### src/rtl/cpu_pkg.sv
// Shared opcodes, state encoding and instruction field positions
// for the alu_sequencer fetch/decode/execute controller.
package cpu_pkg;

  localparam logic [3:0] OP_MOV = 4'h0;
  localparam logic [3:0] OP_ADD = 4'h1;
  localparam logic [3:0] OP_SUB = 4'h2;
  localparam logic [3:0] OP_MUL = 4'h3;
  localparam logic [3:0] OP_DIV = 4'h4;
  localparam logic [3:0] OP_INC = 4'h5;
  localparam logic [3:0] OP_DEC = 4'h6;
  localparam logic [3:0] OP_AND = 4'h7;
  localparam logic [3:0] OP_OR  = 4'h8;
  localparam logic [3:0] OP_XOR = 4'h9;
  localparam logic [3:0] OP_NOT = 4'hA;
  localparam logic [3:0] OP_LDI = 4'hB;
  localparam logic [3:0] OP_OUT = 4'hC;
  localparam logic [3:0] OP_JMP = 4'hD;
  localparam logic [3:0] OP_BRZ = 4'hE;
  localparam logic [3:0] OP_HLT = 4'hF;

  localparam int OP_MSB  = 15;
  localparam int OP_LSB  = 12;
  localparam int RD_MSB  = 11;
  localparam int RD_LSB  = 10;
  localparam int RS_MSB  = 9;
  localparam int RS_LSB  = 8;
  localparam int IMM_MSB = 7;
  localparam int IMM_LSB = 0;

  typedef enum logic [2:0] {
    S_FETCH,
    S_DECODE,
    S_EXEC,
    S_WB,
    S_HALT
  } state_t;

  // Arithmetic ops refresh zero; logic ops, MOV and LDI keep it.
  function automatic logic sets_zero(input logic [3:0] op);
    unique case (op)
      OP_ADD, OP_SUB, OP_MUL,
      OP_DIV, OP_INC, OP_DEC: sets_zero = 1'b1;
      OP_MOV, OP_AND, OP_OR,
      OP_XOR, OP_NOT, OP_LDI: sets_zero = 1'b0;
      default:                sets_zero = 1'b0;
    endcase
  endfunction

  function automatic logic sets_carry(input logic [3:0] op);
    sets_carry = (op == OP_ADD) || (op == OP_SUB) ||
                 (op == OP_INC) || (op == OP_DEC);
  endfunction

endpackage

### src/rtl/alu_sequencer_regfile.sv
// 4x8 register file: two asynchronous read ports,
// one synchronous write port, asynchronous clear.
module regfile4x8 (
  input  logic       clk,
  input  logic       reset,
  input  logic       we,
  input  logic [1:0] waddr,
  input  logic [7:0] wdata,
  input  logic [1:0] raddr_a,
  input  logic [1:0] raddr_b,
  output logic [7:0] rdata_a,
  output logic [7:0] rdata_b
);

  logic [7:0] regs [4];

  always_ff @(posedge clk or posedge reset) begin
    if (reset) begin
      for (int i = 0; i < 4; i++) regs[i] <= '0;
    end else if (we) begin
      regs[waddr] <= wdata;
    end
  end

  assign rdata_a = regs[raddr_a];
  assign rdata_b = regs[raddr_b];

endmodule

### src/rtl/alu_sequencer.sv
// Fetch/decode/execute controller driving an external 8-bit ALU.
// ALU_SEQ_DIV_GUARD_EN: trap DIV by zero (R[rd]<=0xFF, sticky div_err).
module alu_sequencer
  import cpu_pkg::*;
(
  input  logic        clk,
  input  logic        reset,
  output logic        imem_req,
  output logic [7:0]  imem_addr,
  input  logic        imem_ack,
  input  logic [15:0] imem_data,
  output logic        alu_enable,
  output logic [3:0]  alu_opcode,
  output logic [7:0]  alu_operand_1,
  output logic [7:0]  alu_operand_2,
  input  logic [15:0] alu_result,
  output logic [7:0]  out_data,
  output logic        out_valid,
  output logic        zero_flag,
  output logic        carry_flag,
  output logic [7:0]  hi_byte,
  output logic        div_err,
  output logic        halted
);

  state_t      state;
  logic [7:0]  pc;
  logic [15:0] ir;
  logic        div_skip;
  logic        div_zero;

  logic [3:0]  op;
  logic [1:0]  rd;
  logic [1:0]  rs;
  logic [7:0]  imm;
  logic [7:0]  rd_data;
  logic [7:0]  rs_data;
  logic        wb_we;
  logic [7:0]  wb_data;

  assign op  = ir[OP_MSB:OP_LSB];
  assign rd  = ir[RD_MSB:RD_LSB];
  assign rs  = ir[RS_MSB:RS_LSB];
  assign imm = ir[IMM_MSB:IMM_LSB];

  assign imem_addr = pc;

`ifdef ALU_SEQ_DIV_GUARD_EN
  assign div_zero = (op == OP_DIV) && (rs_data == 8'h00);
`else
  assign div_zero = 1'b0;
`endif

  assign wb_we   = (state == S_WB);
  assign wb_data = div_skip ? 8'hFF : alu_result[7:0];

  regfile4x8 u_rf (
    .clk     (clk),
    .reset   (reset),
    .we      (wb_we),
    .waddr   (rd),
    .wdata   (wb_data),
    .raddr_a (rd),
    .raddr_b (rs),
    .rdata_a (rd_data),
    .rdata_b (rs_data)
  );

  always_ff @(posedge clk or posedge reset) begin
    if (reset) begin
      state         <= S_FETCH;
      pc            <= '0;
      ir            <= '0;
      div_skip      <= 1'b0;
      imem_req      <= 1'b0;
      alu_enable    <= 1'b0;
      alu_opcode    <= '0;
      alu_operand_1 <= '0;
      alu_operand_2 <= '0;
      out_data      <= '0;
      out_valid     <= 1'b0;
      zero_flag     <= 1'b0;
      carry_flag    <= 1'b0;
      hi_byte       <= '0;
      div_err       <= 1'b0;
      halted        <= 1'b0;
    end else begin
      out_valid  <= 1'b0;
      alu_enable <= 1'b0;
      unique case (state)
        S_FETCH: begin
          if (imem_req && imem_ack) begin
            ir       <= imem_data;
            imem_req <= 1'b0;
            state    <= S_DECODE;
          end else begin
            imem_req <= 1'b1;
          end
        end
        S_DECODE: begin
          alu_opcode    <= op;
          alu_operand_1 <= (op == OP_LDI) ? imm : rd_data;
          alu_operand_2 <= rs_data;
          unique case (op)
            OP_OUT: begin
              out_data  <= rd_data;
              out_valid <= 1'b1;
              pc        <= pc + 8'd1;
              imem_req  <= 1'b1;
              state     <= S_FETCH;
            end
            OP_JMP: begin
              pc       <= imm;
              imem_req <= 1'b1;
              state    <= S_FETCH;
            end
            OP_BRZ: begin
              pc       <= zero_flag ? imm : pc + 8'd1;
              imem_req <= 1'b1;
              state    <= S_FETCH;
            end
            OP_HLT: begin
              halted <= 1'b1;
              state  <= S_HALT;
            end
            default: begin
              div_skip   <= div_zero;
              alu_enable <= !div_zero;
              state      <= S_EXEC;
            end
          endcase
        end
        S_EXEC: state <= S_WB;
        S_WB: begin
          if (sets_zero(op) && !div_skip)
            zero_flag <= (alu_result[7:0] == 8'h00);
          if (sets_carry(op))
            carry_flag <= alu_result[8];
          if (op == OP_MUL)
            hi_byte <= alu_result[15:8];
          if (div_skip)
            div_err <= 1'b1;
          div_skip <= 1'b0;
          pc       <= pc + 8'd1;
          imem_req <= 1'b1;
          state    <= S_FETCH;
        end
        S_HALT: state <= S_HALT;
      endcase
    end
  end

endmodule

### config.mk
export PLATFORM = asap7
export DESIGN_NAME = alu_sequencer
export DESIGN_NICKNAME = d
export VERILOG_FILES = /design/src/rtl/cpu_pkg.sv /design/src/rtl/alu_sequencer_regfile.sv /design/src/rtl/alu_sequencer.sv
export SDC_FILE = /design/constraint.sdc
export NUM_CORES = 1
export LEC_CHECK = 0
export BUFFER_PORTS_ARGS = -buffer_cell BUFx2_ASAP7_75t_R
export CORE_MARGIN = 1.2
export CORE_UTILIZATION = 61
export CORNER = TC
export DETAILED_ROUTE_END_ITERATION = 6
export PLACE_DENSITY_LB_ADDON = 0.25
export SLEW_MARGIN = 20
export SYNTH_ARGS = -nofsm -noshare
export SYNTH_HDL_FRONTEND = slang
export SYNTH_HIERARCHICAL = 1
export SYNTH_MINIMUM_KEEP_SIZE = 0
export SYNTH_SLANG_ARGS = --single-unit
export TNS_END_PERCENT = 20
### constraint.sdc
# times in ps, capacitances in fF
create_clock -name clk -period 885 [get_ports clk]
set_clock_uncertainty 10 [all_clocks]
set_input_delay 0 -clock clk [delete_from_list [all_inputs] [get_ports clk]]
set_output_delay 0 -clock clk [all_outputs]
set_load 2 [all_outputs]
==> flow_metrics.py <==
metrics = {
    "setup_path": {
        "start_kind": "flop",
        "cp.arrival_ps": 409,
        "slowest_delay_ps": 88,
        "rrSetupSlack_ps": 515,
        "worstPathRequired_ps": 924,
        "path_cells": "INVx1 -> AND3x1 -> INVx2 -> OR3x1 -> AOI21x1",
        "cpMaxStageDelayCell": "DFFASRHQNx1",
        "cp_max_fo": 13,
        "crit_type": "flop to flop",
        "cp-end-kind": "flop",
    },
    "routing": {
        "wire_per_inst_um": 1.89,
        "dr.pass1.iters": 4,
        "ant_nets": 0,
        "viasPerCell": 6.69,
        "wirelength_um": 1880,
        "drc": 0,
        "initialDrtViolationCount": 158,
        "dr_total_vias": 6639,
    },
    "floorplanning": {
        "io_pins": 86,
        "dieArea_um2": 195,
        "num_rows": 42,
        "coreArea_um2": 130,
        "die_w_um": 14.0,
        "start_util_pct": 62.6,
        "die_y_um": 14.0,
    },
    "place": {
        "pre_cts_slack_ps": 525,
        "gp_congestion": 0.566,
        "dp.cells": 830,
        "dp_hpwl_um": 1260,
        "portBuffers": 84,
        "dpl_cell_area_um2": 91.9,
    },
    "power_and_ir_drop": {
        "p_leak_uw": 0.0725,
        "ir_drop_mv": 3.09,
        "p_per_area_nw_per_um2": 7930,
    },
    "layout": {
        "antenna_cells": 0,
        "syn_to_final_growth_pct": 28.1,
        "fin_cells": 993,
        "mostFrequentLayoutCells": "BUFx2 (230), DFFASRHQNx1 (101), TIEHIx1 (101)",
        "fin_area_um2": 105,
        "drive_gt1_share_pct": 44.9,
        "fin_nets": 939,
        "final_common_cell": "BUFx2",
    },
    "grt": {
        "grt-ovfl-total": 0,
        "first_global_vias": 6379,
        "grt_max_degree": 70,
        "grtUsageTotal_pct": 12.1,
        "grt_pass1_wl_um": 3040,
    },
    "timing": {
        "rsz0062_at_grt": "no",
        "finalHoldViolCount": 0,
        "fin_crit_ps": 370,
        "finalCritPeriodShare_pct": 41.8,
        "tightest_slew_ps": 242,
        "setup_viol": 0,
        "slew_headroom_pct": 24.3,
        "fin_ws_ps": 515,
        "final_max_slew_viol_count": 0,
        "max_freq_mhz": 2700,
        "tns_ps": 0,
    },
    "logic_synthesis": {
        "synthesis.area_um2": 81.6,
        "ys_ff_latch": 101,
        "synthTopCellsByArea": "DFFASRHQNx1 (47%), OA21x2 (8.8%), NAND2x1 (6.8%), AO21x1 (5.5%), INVx1 (5.0%)",
        "synth_top_area_share_pct": 46.9,
        "ys_seq_area_share_pct": 46.9,
        "yosysWarnings": 33,
        "syn_avg_cell_area_um2": 0.138,
        "yosysUniqueCellTypes": 33,
        "synthFlopType": "DFFASRHQNx1",
        "synthArstFlopShare_pct": 100,
        "netlist_instances": 590,
        "synth_top_area_cell": "DFFASRHQNx1",
    },
    "clock_tree": {
        "cts_tree": "built",
        "postCtsResizedCells": 0,
        "cts_buffer_depth": 2,
        "htreeDepth": 3,
        "clk_pin_slew_ps": 31,
        "clock_latency_ps": 69,
        "cts.sink_count": 101,
        "cts_inserted_buffers": 9,
        "cts_root_buf": "BUFx4",
    },
    "hold_path": {
        "min_path_type": "input port to flop",
    },
    "run_status": {
        "status": "complete, no violations",
    },
    "job": {
        "maxCapViolations": 0,
    },
}
-- sequential cells by signal (all words and copies together) (netlist names) --
register	count
imem_addr	8
state	3
alu_enable	1
zero_flag	1
halted	1
hi_byte	8
alu_operand_1	8
u_rf/regs	32
ir	16
out_valid	1
carry_flag	1
alu_operand_2	8
imem_req	1
alu_opcode	4
out_data	8
-- final cells by class --
cell class	count	area, µm²
Sequential cell	101	38.3
Tie cell	102	4.46
Clock buffer	10	1.09
Timing Repair Buffer	238	18.1
Clock inverter	6	0.569
Fill cell	593	25.9
Multi-Input combinational cell	351	35.1
Tap cell	84	2.45
Inverter	101	4.55
-- routing by layer --
layer | vias up | wire length, µm | GRT usage, %
M7 | - | 0 | 0
M6 | 0 | 0 | 0
M1 | 2460 | - | -
M3 | 536 | 1030 | 27.3
M2 | 3541 | 565 | 24.1
M4 | 102 | 181 | 2.60
M5 | 0 | 100 | 4.55
-- synthesized netlist by cell type, drive strengths merged, types with 2 or more instances --
master / n
AOI221: 2
AND4: 8
AND3: 10
AND2: 9
OR4: 13
TIEHI: 2
AOI21: 24
OA21: 70
INV: 101
DFFASRHQN: 101
AO22: 6
OAI21: 2
NOR2: 27
AO21: 51
OR2: 21
OR5: 2
NAND2: 64
OR3: 6
OA211: 31
BUF: 34
-- worst max-delay path: cells and delay by family (launching register included) --
kind | cells | cell delay [ps]
simple gates | 2 | 150
flops | 1 | 88
buf+inv | 2 | 72
compound gates | 1 | 23
-- stage by stage --
| step | util, % | total power, µW | hold WS, ps |
|---|---|---|---|
| after global placement | 69.8 | 703 | 17.2 |
| final | 80.2 | 829 | 8.05 |
| after floorplan | - | 656 | -3.31 |
| after CTS | 79.9 | 821 | 4.63 |
| after detailed placement | 70.5 | 717 | 15.8 |
| after global routing | 80.2 | 857 | 4.76 |
-- cells by family (layout without fill, tap and decap cells) --
| logic type | Yosys count | after routing | synth area share, % |
|---|---|---|---|
| buffers and inverters | 135 | 355 | 9.93 |
| xor gates and xnor gates | 1 | 1 | 0.196 |
| DFF | 101 | 101 | 46.9 |
| other | 3 | 102 | 0.161 |
| AOI/OAI and AO/OA | 189 | 189 | 24.4 |
| and+or+nand+nor | 161 | 161 | 18.4 |
-- power by group --
group / switching [µW] / internal (µW) / total, µW
combinational: 229 / 234 / 463
clock: 47.5 / 26.0 / 73.5
sequential: 61.0 / 232 / 293
total: 337 / 491 / 829
-- worst paths after layout --
kind | cells past startpoint | end | start
worst max-delay path | 5 | u_rf/regs[14] | state[0]
worst min-delay path | 6 | ir[8] | imem_data[8]
worst max register to register | 5 | u_rf/regs[14] | state[0]
worst min register to register | 1 | alu_operand_1[2] | alu_operand_1[2]
max in group asynchronous | 8 | out_data[4] | reset
min in group asynchronous | 7 | u_rf/regs[1] | reset
-- repair_timing --
item	4_1_cts	5_1_grt
hold buffers	146	0
setup buffers	0	0
hold endpoints to repair	159	0
(Power assumes the default switching activity.)
